`config.mk`:
```
export PLATFORM = ihp-sg13g2
export DESIGN_NAME = alu_arbiter
export DESIGN_NICKNAME = d
export VERILOG_FILES = /design/src/rtl/alu_arbiter.sv
export SDC_FILE = /design/constraint.sdc
export NUM_CORES = 1
export LEC_CHECK = 0
export BUFFER_PORTS_ARGS = -buffer_cell sg13g2_buf_2
export CAP_MARGIN = 15
export CORE_MARGIN = 24
export CORE_UTILIZATION = 54
export DETAILED_ROUTE_END_ITERATION = 12
export PLACE_DENSITY_LB_ADDON = 0.2
export SYNTH_ARGS = -nofsm -noshare
export SYNTH_HDL_FRONTEND = slang
export SYNTH_SLANG_ARGS = --single-unit
```
`constraint.sdc`:
```
create_clock -name clk -period 2.3 [get_ports clk]
set_clock_uncertainty 0.1 [all_clocks]
set_input_delay 0 -clock clk [delete_from_list [all_inputs] [get_ports clk]]
set_output_delay 0 -clock clk [all_outputs]
set_load 0.02 [all_outputs]
```
`src/rtl/alu_arbiter.sv`:
```
// Two-requester round-robin front end for a shared external ALU.
// One operation in flight: IDLE grants and latches, EXEC captures the ALU result, RESP holds it until consumed.
module alu_arbiter #(
  parameter int unsigned WIDTH = 32
) (
  input  logic             clk,
  input  logic             rst,
  input  logic             req0_valid,
  input  logic             req1_valid,
  input  logic [WIDTH-1:0] req0_a,
  input  logic [WIDTH-1:0] req0_b,
  input  logic [WIDTH-1:0] req1_a,
  input  logic [WIDTH-1:0] req1_b,
  input  logic [2:0]       req0_op,
  input  logic [2:0]       req1_op,
  output logic             req0_ready,
  output logic             req1_ready,
  output logic             resp0_valid,
  output logic             resp1_valid,
  input  logic             resp0_ready,
  input  logic             resp1_ready,
  output logic [WIDTH-1:0] resp_result,
  output logic             resp_beq,
  output logic             resp_bne,
  output logic             resp_bgt,
  output logic             resp_err,
  output logic [WIDTH-1:0] alu_input1,
  output logic [WIDTH-1:0] alu_input2,
  output logic [2:0]       alu_select,
  input  logic [WIDTH-1:0] alu_output1,
  input  logic             alu_beq,
  input  logic             alu_bne,
  input  logic             alu_bgt
);

  typedef enum logic [1:0] {IDLE, EXEC, RESP} state_e;

  state_e           state_q, state_d;
  logic [WIDTH-1:0] a_q, a_d;
  logic [WIDTH-1:0] b_q, b_d;
  logic [2:0]       op_q, op_d;
  logic             gnt_q, gnt_d;
  logic             last_q, last_d;
  logic [WIDTH-1:0] res_q, res_d;
  logic             beq_q, beq_d;
  logic             bne_q, bne_d;
  logic             bgt_q, bgt_d;
  logic             err_q, err_d;

  logic pick;
  logic any_valid;
  logic div_zero;
  logic resp_taken;

  // On a tie the requester not granted last time wins; a lone requester always wins.
  assign pick       = (req0_valid && req1_valid) ? ~last_q : req1_valid;
  assign any_valid  = req0_valid | req1_valid;
  assign div_zero   = (op_q == 3'd7) && (b_q == '0);
  assign resp_taken = gnt_q ? resp1_ready : resp0_ready;

  always_comb begin
    state_d = state_q;
    a_d     = a_q;
    b_d     = b_q;
    op_d    = op_q;
    gnt_d   = gnt_q;
    last_d  = last_q;
    res_d   = res_q;
    beq_d   = beq_q;
    bne_d   = bne_q;
    bgt_d   = bgt_q;
    err_d   = err_q;
    case (state_q)
      IDLE: begin
        if (any_valid) begin
          state_d = EXEC;
          gnt_d   = pick;
          last_d  = pick;
          a_d     = pick ? req1_a  : req0_a;
          b_d     = pick ? req1_b  : req0_b;
          op_d    = pick ? req1_op : req0_op;
        end
      end
      EXEC: begin
        state_d = RESP;
        res_d   = div_zero ? '0 : alu_output1;
        err_d   = div_zero;
        beq_d   = alu_beq;
        bne_d   = alu_bne;
        bgt_d   = alu_bgt;
      end
      RESP: begin
        if (resp_taken) state_d = IDLE;
      end
      default: state_d = IDLE;
    endcase
  end

  always_ff @(posedge clk) begin
    if (rst) begin
      state_q <= IDLE;
      a_q     <= '0;
      b_q     <= '0;
      op_q    <= '0;
      gnt_q   <= 1'b0;
      last_q  <= 1'b1;
      res_q   <= '0;
      beq_q   <= 1'b0;
      bne_q   <= 1'b0;
      bgt_q   <= 1'b0;
      err_q   <= 1'b0;
    end else begin
      state_q <= state_d;
      a_q     <= a_d;
      b_q     <= b_d;
      op_q    <= op_d;
      gnt_q   <= gnt_d;
      last_q  <= last_d;
      res_q   <= res_d;
      beq_q   <= beq_d;
      bne_q   <= bne_d;
      bgt_q   <= bgt_d;
      err_q   <= err_d;
    end
  end

  // Ready is masked while rst is high so no handshake appears to complete during reset.
  assign req0_ready  = !rst && (state_q == IDLE) && req0_valid && !pick;
  assign req1_ready  = !rst && (state_q == IDLE) && req1_valid && pick;
  assign resp0_valid = (state_q == RESP) && !gnt_q;
  assign resp1_valid = (state_q == RESP) && gnt_q;
  assign resp_result = res_q;
  assign resp_beq    = beq_q;
  assign resp_bne    = bne_q;
  assign resp_bgt    = bgt_q;
  assign resp_err    = err_q;
  assign alu_input1  = a_q;
  assign alu_input2  = b_q;
  assign alu_select  = op_q;

endmodule

```
==> summary.md, run 1 <==
| Metric | Value |
|---|---|
| Final WL | `42.4 mm` |
| Clk sinks | `between 100 and 150` |
| Post-CTS setup buffers | `0` |
| Overall Global Routing Usage | `0.154` |
| Core area | `0.0199 mm²` |
| # Taps | `0` |
| Worst VDD drop | `0.00861 V` |
| Clock Latency Late Sink | `290 ps` |
| CTS Buf Count | `17` |
| Die width | `about 190 µm` |
| Vias per cell | `5.97` |
| Vias in the first global route | `~8.1k` |
| Run status | `finished with violations` |
| Seq/Total Area, Yosys | `0.475` |
| Slew Viols, Final | `0` |
| Detailed Place HPWL | `25.3 mm` |
| Fill cells | `about 510` |
| CP startpoint kind | `flop` |
| CTS tree | `built` |
| Post-Syn Area | `~0.011 mm²` |
| Max cap viols | `0` |
| Seq cells post-synth | `107` |
| Clk slew on worst S/H paths | `30 ps` |
| Worst r2r path cells | `8` |
| Area growth from synthesis to layout | `65.2%` |
| Setup violators final | `0` |
| GR Metal3 Demand/Resource | `0.201` |
| Crit path DAT | `2210 ps` |
| Syn Inst Count | `760` |
| DRT iter0 DRCs | `800` |
| Period utilization | `0.927` |
| Drt first pass iters | `5` |
| Classification of the worst setup path | `flop to flop` |
| First-pass GRT wire length | `62.6 mm` |
| ANT nets after route | `0` |
| Metal2 Use GR | `0.413` |
| Die Ht | `about 190 µm` |
| CP Data Required Time | `2370 ps` |
| HP Class | `input port to flop` |
| Largest net degree at the start of global routing | `17` |
| Most Used Layer, Global Route | `Metal2` |
| Routed len/inst | `30.7 µm` |
| Syn avg cell area | `14.5 µm²` |
| Setup TNS | `0 ps` |
| I/O Buffers | `281` |
| Max-fanout violation count | `1` |
| Hold Violations, Final | `0` |
| Cell variety after synth | `22` |
| Detailed-route via count | `8243` |
| Antenna Cells | `0` |
| Pleak | `309 nW` |
| Slew headroom | `0.829` |
| Failing checks | `fanout limit` |
| Unrepaired setup endpoints after global routing | `no` |
| GR Overflow Total | `0` |
| Initial antenna violation count | `0` |
| GRT Metal4 Usage | `0.0306` |
| Worst Setup End Kind | `flop` |
| Die area | `roughly 0.036 mm²` |
| Clock tree root driver cell | `buf_8` |
| I/O pin cnt | `282` |
| Residual DRC count | `0` |
| Hold Crit Depth | `5` |
| Total chip power | `5.72 mW` |
| Max frequency | `469 MHz` |
| Initial cell density of the core | `0.553` |
| Minimum clock period | `2130 ps` |
| Clock buffer depth | `2` |
| H-tree depth | `4` |
| Placer Congestion | `approximately 0.6` |
| Synth warn | `1` |
| Crit-path max FO | `8` |
| Fin nets | `1552` |
| Share of layout cells above drive strength 1 | `0.243` |
| Placement Rows | `37` |
| Pwr Density | `about 310 mW/mm²` |
| Worst slew pin tran | `429 ps` |
==> final cells by class <==
type | instances | area (µm²) | area share
multi-input combinational | 516 | 4860 | 0.266
clock buffer | 17 | 749 | 0.0411
clock inverter | 5 | 27.2 | 0.00149
sequential | 107 | 5240 | 0.288
tie | 107 | 777 | 0.0426
timing repair buffer | 561 | 6210 | 0.341
inverter | 67 | 365 | 0.0200
==> synthesized netlist by cell type <==
library cell	number	area [µm²]
nor3_1	136	1230
dfrbpq_1	107	5240
a21oi_1	103	934
nand2_1	74	537
nor2_1	73	530
and3_1	68	864
inv_1	67	365
buf_1	55	399
nor2b_2	30	381
buf_2	11	99.8
nor2b_1	8	72.6
nand2b_1	5	45.4
nor4_1	4	43.5
nor4_2	4	87.1
buf_8	3	70.8
nand3b_1	3	38.1
a21o_1	2	25.4
and2_1	2	18.1
nand4_1	2	21.8
nand3_1	1	9.07
o21ai_1	1	9.07
tiehi	1	7.26
==> report_power, final <==
part / internal [mW] / switching [mW] / total (mW)
logic: 0.632 / 0.642 / 1.28
registers: 2.75 / 0.0862 / 2.84
clock network: 1.05 / 0.562 / 1.61
total: 4.43 / 1.29 / 5.72
==> sequential cells by signal, indices dropped and copies added (netlist names), 2 cells and up <==
register and cells:
alu_input1 32, alu_input2 32, resp_result 32, alu_select 3
state_q 2
==> what timing repair did <==
action,in CTS,in global routing
resized for setup,0,1
hold buffers,179,0
endpoints found under the setup margin,0,2
hold endpoints to repair,106,0
==> logic make-up (layout without fill, tap and decap cells) <==
family	after synthesis	after routing	share of synthesized area
flip-flops	107	107	0.475
AO/OA/AOI/OAI	106	106	0.0878
AND/OR/NAND/NOR	410	410	0.352
other	1	107	0.000658
buffers and inverters	136	650	0.0847
==> final timing paths <==
path	slack, ps	startpoint	end
min reg2reg	210	alu_input1[31]$_SDFFE_PP0P_	alu_input1[31]$_SDFFE_PP0P_
min	140	req1_valid	alu_input1[23]$_SDFFE_PP0P_
max	170	last_q$_SDFFE_PP1P_	alu_input2[0]$_SDFFE_PP0P_
max reg2reg	170	last_q$_SDFFE_PP1P_	alu_input2[0]$_SDFFE_PP0P_
==> critical path: stages (launching register included) <==
cell           delay [ps]
dfrbpq_1              190
nand2_1               240
buf_1                 210
buf_1                 170
and3_1                120
nor3_1                140
dlygate4sd3_1         420
nor3_1                 40
dlygate4sd3_1         390
==> metal layers <==
layer	vias to the layer above	wire length, µm
Metal3	585	16000
Metal4	4	4510
Metal1	3745	-
Metal5	-	10
Metal2	3909	21800
==> cell usage in the layout, fill, tap and decap left out <==
cell / netlist / routed
buf_4: 0 / 1
nor2b_2: 30 / 30
nand4_1: 2 / 2
buf_16: 0 / 16
nand2_1: 74 / 74
tiehi: 1 / 107
dfrbpq_1: 107 / 107
nand2b_2: 0 / 1
nor4_1: 4 / 4
inv_1: 67 / 72
nor3_1: 136 / 136
nor2_1: 73 / 73
nand3b_1: 3 / 3
buf_2: 11 / 282
a21o_1: 2 / 2
nor2b_1: 8 / 8
o21ai_1: 1 / 1
nor4_2: 4 / 4
buf_8: 3 / 1
buf_1: 55 / 99
and2_1: 2 / 2
a21oi_1: 103 / 103
dlygate4sd3_1: 0 / 179
and3_1: 68 / 68
nand3_1: 1 / 1
nand2b_1: 5 / 4
==> per-stage QoR <==
step	std cells	util	worst slack, ps	area [µm²]	hold slack, ps
4_1_cts	1380	0.914	97.6	18200	60.5
2_1_floorplan	866	-	1010	11800	0.128
3_3_place_gp	1179	0.728	712	14500	75.0
5_1_grt	1380	0.914	42.1	18200	174
6_report	1380	0.914	168	18200	138
3_5_place_dp	1179	0.728	681	14500	77.2
(Power assumes the default switching activity.)
==> run 2, diff against run 1 <==
--- a/config.mk
+++ b/config.mk
@@ -10,7 +10,8 @@
 export CORE_MARGIN = 24
 export CORE_UTILIZATION = 54
 export DETAILED_ROUTE_END_ITERATION = 12
-export PLACE_DENSITY_LB_ADDON = 0.2
+export PLACE_DENSITY_LB_ADDON = 0.08
+export REMOVE_ABC_BUFFERS = 1
 export SYNTH_ARGS = -nofsm -noshare
 export SYNTH_HDL_FRONTEND = slang
 export SYNTH_SLANG_ARGS = --single-unit
==> constraint.sdc (replaced) <==
create_clock -name clk -period 2.3 [get_ports clk]
set_clock_uncertainty 0.1 [all_clocks]
set_input_delay 0 -clock clk [delete_from_list [all_inputs] [get_ports clk]]
set_output_delay 0 -clock clk [all_outputs]
set_load 0.01 [all_outputs]
==> run 2 against run 1 <==
  * The run still ends with fanout limit unresolved
  * Clock power about the same
  * Fmax up 3.1%
  * Non-clock buffer count down 5
  * Die area unchanged
  * Total power down 2.0%
  * Final cell count down 0.36%
  * Critical path depth up 1
  * Count of clock-buffer cells in the layout unchanged
  * Core utilization down 0.46 points
  * First-iteration DRC count down 7.8%
  * Setup slack better by 64 ps
  * Wire length down 5.5%
  * Largest cell class unchanged
==> summary.md, run 2 (same netlist as run 1, synthesis figures left out) <==
| Metric | Value |
|---|---|
| Detailed Place HPWL | `about 25 mm` |
| Worst Setup End Kind | `flop` |
| CP Data Required Time | `2360 ps` |
| Classification of the worst setup path | `flop to flop` |
| Failing checks | `fanout limit` |
| GR Overflow Total | `0` |
| Run status | `finished with violations` |
| First-pass GRT wire length | `slightly below 60 mm` |
| Die area | `0.0365 mm²` |
| H-tree depth | `4` |
| Crit-path max FO | `8` |
| Initial cell density of the core | `0.553` |
| Die width | `191 µm` |
| Slowest cell on crit path | `dlygate4sd3_1` |
| Crit path DAT | `2130 ps` |
| Most frequent cells in the layout | `buf_2 (284), dlygate4sd3_1 (173), nor3_1 (136), dfrbpq_1 (107), tiehi (107)` |
| Clock Latency Late Sink | `290 ps` |
| Unrepaired setup endpoints after global routing | `no` |
| Placer Congestion | `between 0.5 and 0.6` |
| Setup violators final | `0` |
| Share of layout cells above drive strength 1 | `0.244` |
| HP Class | `input port to flop` |
| Critical path's top delay family | `buffers and inverters` |
| Period utilization | `0.899` |
| CTS tree | `built` |
| Final WL | `about 40 mm` |
| Area growth from synthesis to layout | `64.4%` |
| ANT nets after route | `0` |
| Fin nets | `around 1.5k` |
| Worst VDD drop | `around 0.0043 V` |
| Vias per cell | `5.82` |
| # Taps | `0` |
| WHS | `59.0 ps` |
| Core area | `0.0199 mm²` |
| Minimum clock period | `2070 ps` |
| CP startpoint kind | `flop` |
| Register area | `0.00524 mm²` |
| Max frequency | `~480 MHz` |
| Area taken by multi-input logic gates | `0.00485 mm²` |
| Slew headroom | `0.839` |
| Max cap viols | `0` |
| CP Cell Sequence | `nand2_1, buf_2, buf_1, buf_1, a21oi_1, dlygate4sd3_1, nor3_1, dlygate4sd3_1, nor3_1` |
| DRT iter0 DRCs | `738` |
| CTS Buf Count | `17` |
| Initial antenna violation count | `0` |
| Drt first pass iters | `5` |
| Fill cells | `just over 500` |
| Antenna Cells | `0` |
| Residual DRC count | `0` |
| I/O Buffers | `281` |
| I/O pin cnt | `282` |
| Routed len/inst | `29.1 µm` |
| Die Ht | `191 µm` |
| Hold Violations, Final | `0` |
| Worst slew pin tran | `roughly 400 ps` |
| Commonest non-fill, non-tap cell in the layout | `buf_2` |
| Util after Layout | `0.910` |
| Pleak | `about 320 nW` |
| Largest net degree at the start of global routing | `17` |
| Pwr Density | `309 mW/mm²` |
| Clk slew on worst S/H paths | `roughly 30 ps` |
| Max-fanout violation count | `1` |
| Vias in the first global route | `7932` |
| Clock buffer depth | `2` |
| Placement Rows | `37` |
| Slew Viols, Final | `0` |
| Slowest cell delay on critical path | `390 ps` |
| Overall Global Routing Usage | `0.145` |
| Clock tree root driver cell | `buf_8` |
| Post-CTS setup buffers | `0` |
| Clk sinks | `107` |
| Detailed-route via count | `8000` |
| WP buf/inv | `5` |
[run 2: changes by cell type in the layout (fill, tap and decap cells not counted), sizes merged]
cell         change
buf              +1
dlygate4sd3      -6
[run 2: worst min-delay path: cells and delay by family]
| family | cells | cell delay (ps) |
|---|---|---|
| buf+inv | 1 | 120 |
| simple gates | 4 | 290 |
[run 2: final timing paths]
path | startpoint | depth (start not counted) | endpoint | slack (ps)
worst max register to register | last_q$_SDFFE_PP1P_ | 9 | alu_input1[10]$_SDFFE_PP0P_ | 230
worst min register to register | resp_bgt$_SDFFE_PP0P_ | 2 | resp_bgt$_SDFFE_PP0P_ | 210
worst min-delay path | req1_valid | 5 | alu_input2[0]$_SDFFE_PP0P_ | 60
worst max-delay path | last_q$_SDFFE_PP1P_ | 9 | alu_input1[10]$_SDFFE_PP0P_ | 230
[run 2: cell type report]
| class | count | area share |
|---|---|---|
| repair buffers | 556 | 0.338 |
| clock inverters | 5 | 0.00150 |
| inverters | 67 | 0.0201 |
| clock buffers | 17 | 0.0413 |
| multi-input cells | 516 | 0.267 |
| tie cells | 107 | 0.0428 |
| flip-flops and latches | 107 | 0.289 |
[run 2: stage by stage]
| stage | cells | power [mW] | cell area [µm²] | setup TNS [ps] | worst slack [ps] |
|---|---|---|---|---|---|
| after detailed placement | 1180 | 3.68 | 14500 | 0 | 697 |
| final | 1375 | 5.61 | 18100 | 0 | 232 |
| after global placement | 1180 | 3.66 | 14500 | 0 | 738 |
| after global routing | 1375 | 5.79 | 18100 | 0 | 137 |
| after CTS | 1375 | 5.52 | 18100 | 0 | 256 |
| after floorplan | 797 | 3.25 | 11200 | -24480 | -447 |
[run 2: power breakdown]
| part | switching, mW | internal (mW) |
|---|---|---|
| registers | 0.0834 | 2.75 |
| clock network | 0.548 | 1.05 |
| logic | 0.558 | 0.621 |
[run 2: layer usage]
metal,track usage,up-vias,wire [µm]
Metal1,-,3741,-
Metal2,0.381,3724,20300
Metal3,0.199,530,15900
Metal4,0.0249,5,3820
Metal5,0,-,10
[run 2: what timing repair did]
item,4_1_cts,5_1_grt
gates resized for setup,0,0
hold endpoints to repair,104,0
hold buffers,173,0
==> run 3, diff against run 2 <==
--- a/config.mk
+++ b/config.mk
@@ -8,7 +8,8 @@
 export BUFFER_PORTS_ARGS = -buffer_cell sg13g2_buf_2
 export CAP_MARGIN = 15
 export CORE_MARGIN = 24
-export CORE_UTILIZATION = 54
+export CORE_UTILIZATION = 55
+export CTS_BUF_LIST = sg13g2_buf_8
 export DETAILED_ROUTE_END_ITERATION = 12
 export PLACE_DENSITY_LB_ADDON = 0.08
 export REMOVE_ABC_BUFFERS = 1
==> run 3 against run 2 <==
  * The run still ends with fanout limit unresolved
  * Combinational power is 6% lower
  * Die area is 1.4% lower
  * Sequential power hardly changed
  * Largest power group unchanged
  * Non-clock buffer count is 27 lower
  * Count of clock-buffer cells in the layout stayed put
  * Total power is 11% lower
  * Wire length is 1.4% higher
  * Setup slack better by 130 ps
  * Highest routed layer unchanged
  * Global-route usage is 0.28 points higher
==> summary.md, run 3 (same netlist as run 1, synthesis figures left out) <==
| Metric | Value |
|---|---|
| Run status | `finished with violations` |
| Failing checks | `fanout limit` |
| Hold Path Sink | `alu_input2[12]$_SDFFE_PP0P_` |
| Pleak | `292 nW` |
| Drt first pass iters | `5` |
| Total chip power | `4.97 mW` |
| Core area | `0.0193 mm²` |
| Minimum clock period | `1940 ps` |
| Slew Viols, Final | `0` |
| R2R Setup Slk | `390 ps` |
| Setup violators final | `0` |
| Util after Layout | `0.899` |
| Initial antenna violation count | `0` |
| Routed len/inst | `30.1 µm` |
| Share of layout cells above drive strength 1 | `0.248` |
| Detailed Place HPWL | `25.5 mm` |
| CTS Buf Count | `17` |
| Area taken by multi-input logic gates | `0.00485 mm²` |
| Clk slew on worst S/H paths | `30 ps` |
| DRT iter0 DRCs | `869` |
| Clock Latency Late Sink | `230 ps` |
| Reg-to-reg endpoint | `alu_input1[16]$_SDFFE_PP0P_` |
| Antenna Cells | `0` |
| CP Data Required Time | `2300 ps` |
| GR Overflow Total | `0` |
| I/O Buffers | `~280` |
| Clock tree root driver cell | `buf_8` |
| Post-place setup slack | `685 ps` |
| I/O pin cnt | `282` |
| Critical R2R Launch | `state_q[0]$_SDFFE_PP0P_` |
| Max-fanout violation count | `1` |
| Worst slew pin tran | `between 300 and 400 ps` |
| Most frequent cells in the layout | `buf_2 (283), dlygate4sd3_1 (144), nor3_1 (136), dfrbpq_1 (107), tiehi (107)` |
| Vias in the first global route | `7567` |
| Initial cell density of the core | `0.573` |
| Residual DRC count | `0` |
| Classification of the worst setup path | `input port to flop` |
| Die area | `0.0360 mm²` |
| CP startpoint kind | `input port` |
| Design area | `0.0173 mm²` |
| H-tree depth | `4` |
| Commonest non-fill, non-tap cell in the layout | `buf_2` |
| Pwr Density | `287 mW/mm²` |
| CTS tree | `built` |
| HP Start | `req1_b[12]` |
| Vias per cell | `5.87` |
| First-pass GRT wire length | `59.3 mm` |
| Slew headroom | `0.870` |
| Placement Cell Area | `~0.015 mm²` |
| Placement Rows | `36` |
| Clk sinks | `107` |
| Fin nets | `~1.5k` |
| Period utilization | `0.844` |
| Largest net degree at the start of global routing | `17` |
| Placer Congestion | `0.596` |
| # Taps | `0` |
| Final worst setup slack | `around 360 ps` |
| Crit-path max FO | `8` |
| Area growth from synthesis to layout | `57.0%` |
| Max cap viols | `0` |
| Worst VDD drop | `0.00364 V` |
| Detailed-route via count | `7914` |
| Die width | `around 190 µm` |
| Worst Setup End Kind | `flop` |
| Clock buffer depth | `2` |
| Hold Crit Depth | `4` |
| Crit path DAT | `1940 ps` |
| Worst r2r path cells | `8` |
| Unrepaired setup endpoints after global routing | `no` |
| Max frequency | `515 MHz` |
| Hold Violations, Final | `0` |
| Fill cells | `approximately 570` |
| Register area | `0.00524 mm²` |
| Final WL | `40.6 mm` |
| HP Class | `input port to flop` |
| ANT nets after route | `0` |
| Die Ht | `between 150 and 200 µm` |
| Overall Global Routing Usage | `0.148` |
| Post-CTS setup buffers | `0` |
-- run 3: final cells by class --
type	count	area share
timing repair buffer	529	0.327
sequential	107	0.303
multi-input combinational	516	0.280
tie	107	0.0448
clock buffer	17	0.0232
inverter	67	0.0211
clock inverter	5	0.00157
-- run 3: worst max-delay path, cell delays in order --
cell and delay (ps):
dlygate4sd3_1 360, buf_2 110, nand2_1 140, buf_2 180
buf_1 140, buf_1 160, buf_1 190, and3_1 160
nor3_1 40, dlygate4sd3_1 390, nor3_1 80
-- run 3: worst max path at each step --
stage                                      startpoint                            to  slack, ps  depth (start not counted)
after floorplan               state_q[0]$_SDFFE_PP0P_   resp_result[0]$_SDFFE_PP0P_       -450                          4
after global placement    alu_input2[26]$_SDFFE_PP0P_  resp_result[31]$_SDFFE_PP0P_        710                          6
after detailed placement  alu_input2[26]$_SDFFE_PP0P_   resp_result[0]$_SDFFE_PP0P_        690                          6
after CTS                                  req0_valid    alu_input1[8]$_SDFFE_PP0P_        450                         11
after global routing                       req0_valid   alu_input2[31]$_SDFFE_PP0P_        240                         11
final                                      req0_valid    alu_input1[8]$_SDFFE_PP0P_        360                         11
-- run 3: what timing repair did --
item | 4_1_cts | 5_1_grt
hold endpoints to repair | 102 | 0
hold buffers | 144 | 0
gates resized for setup | 0 | 0
setup endpoints to repair | 0 | 0
-- run 3: layer usage --
layer,global-route usage,up-vias,wire [µm]
Metal5,0,-,23
Metal4,0.0143,8,3720
Metal3,0.199,559,16100
Metal2,0.405,3674,20800
Metal1,-,3673,-
-- run 3: metrics by stage --
stage	instances	TNS, ps	hold WS (ps)
after detailed placement	1182	0	81.8
after CTS	1348	0	0.114
after floorplan	797	-24480	-47.3
after global placement	1182	0	77.2
final	1348	0	10.0
after global routing	1348	0	17.0
-- run 3: where the power goes --
group	internal (mW)	switching [mW]
registers	2.75	0.0851
clock network	0.547	0.479
logic	0.559	0.554
total	3.85	1.12
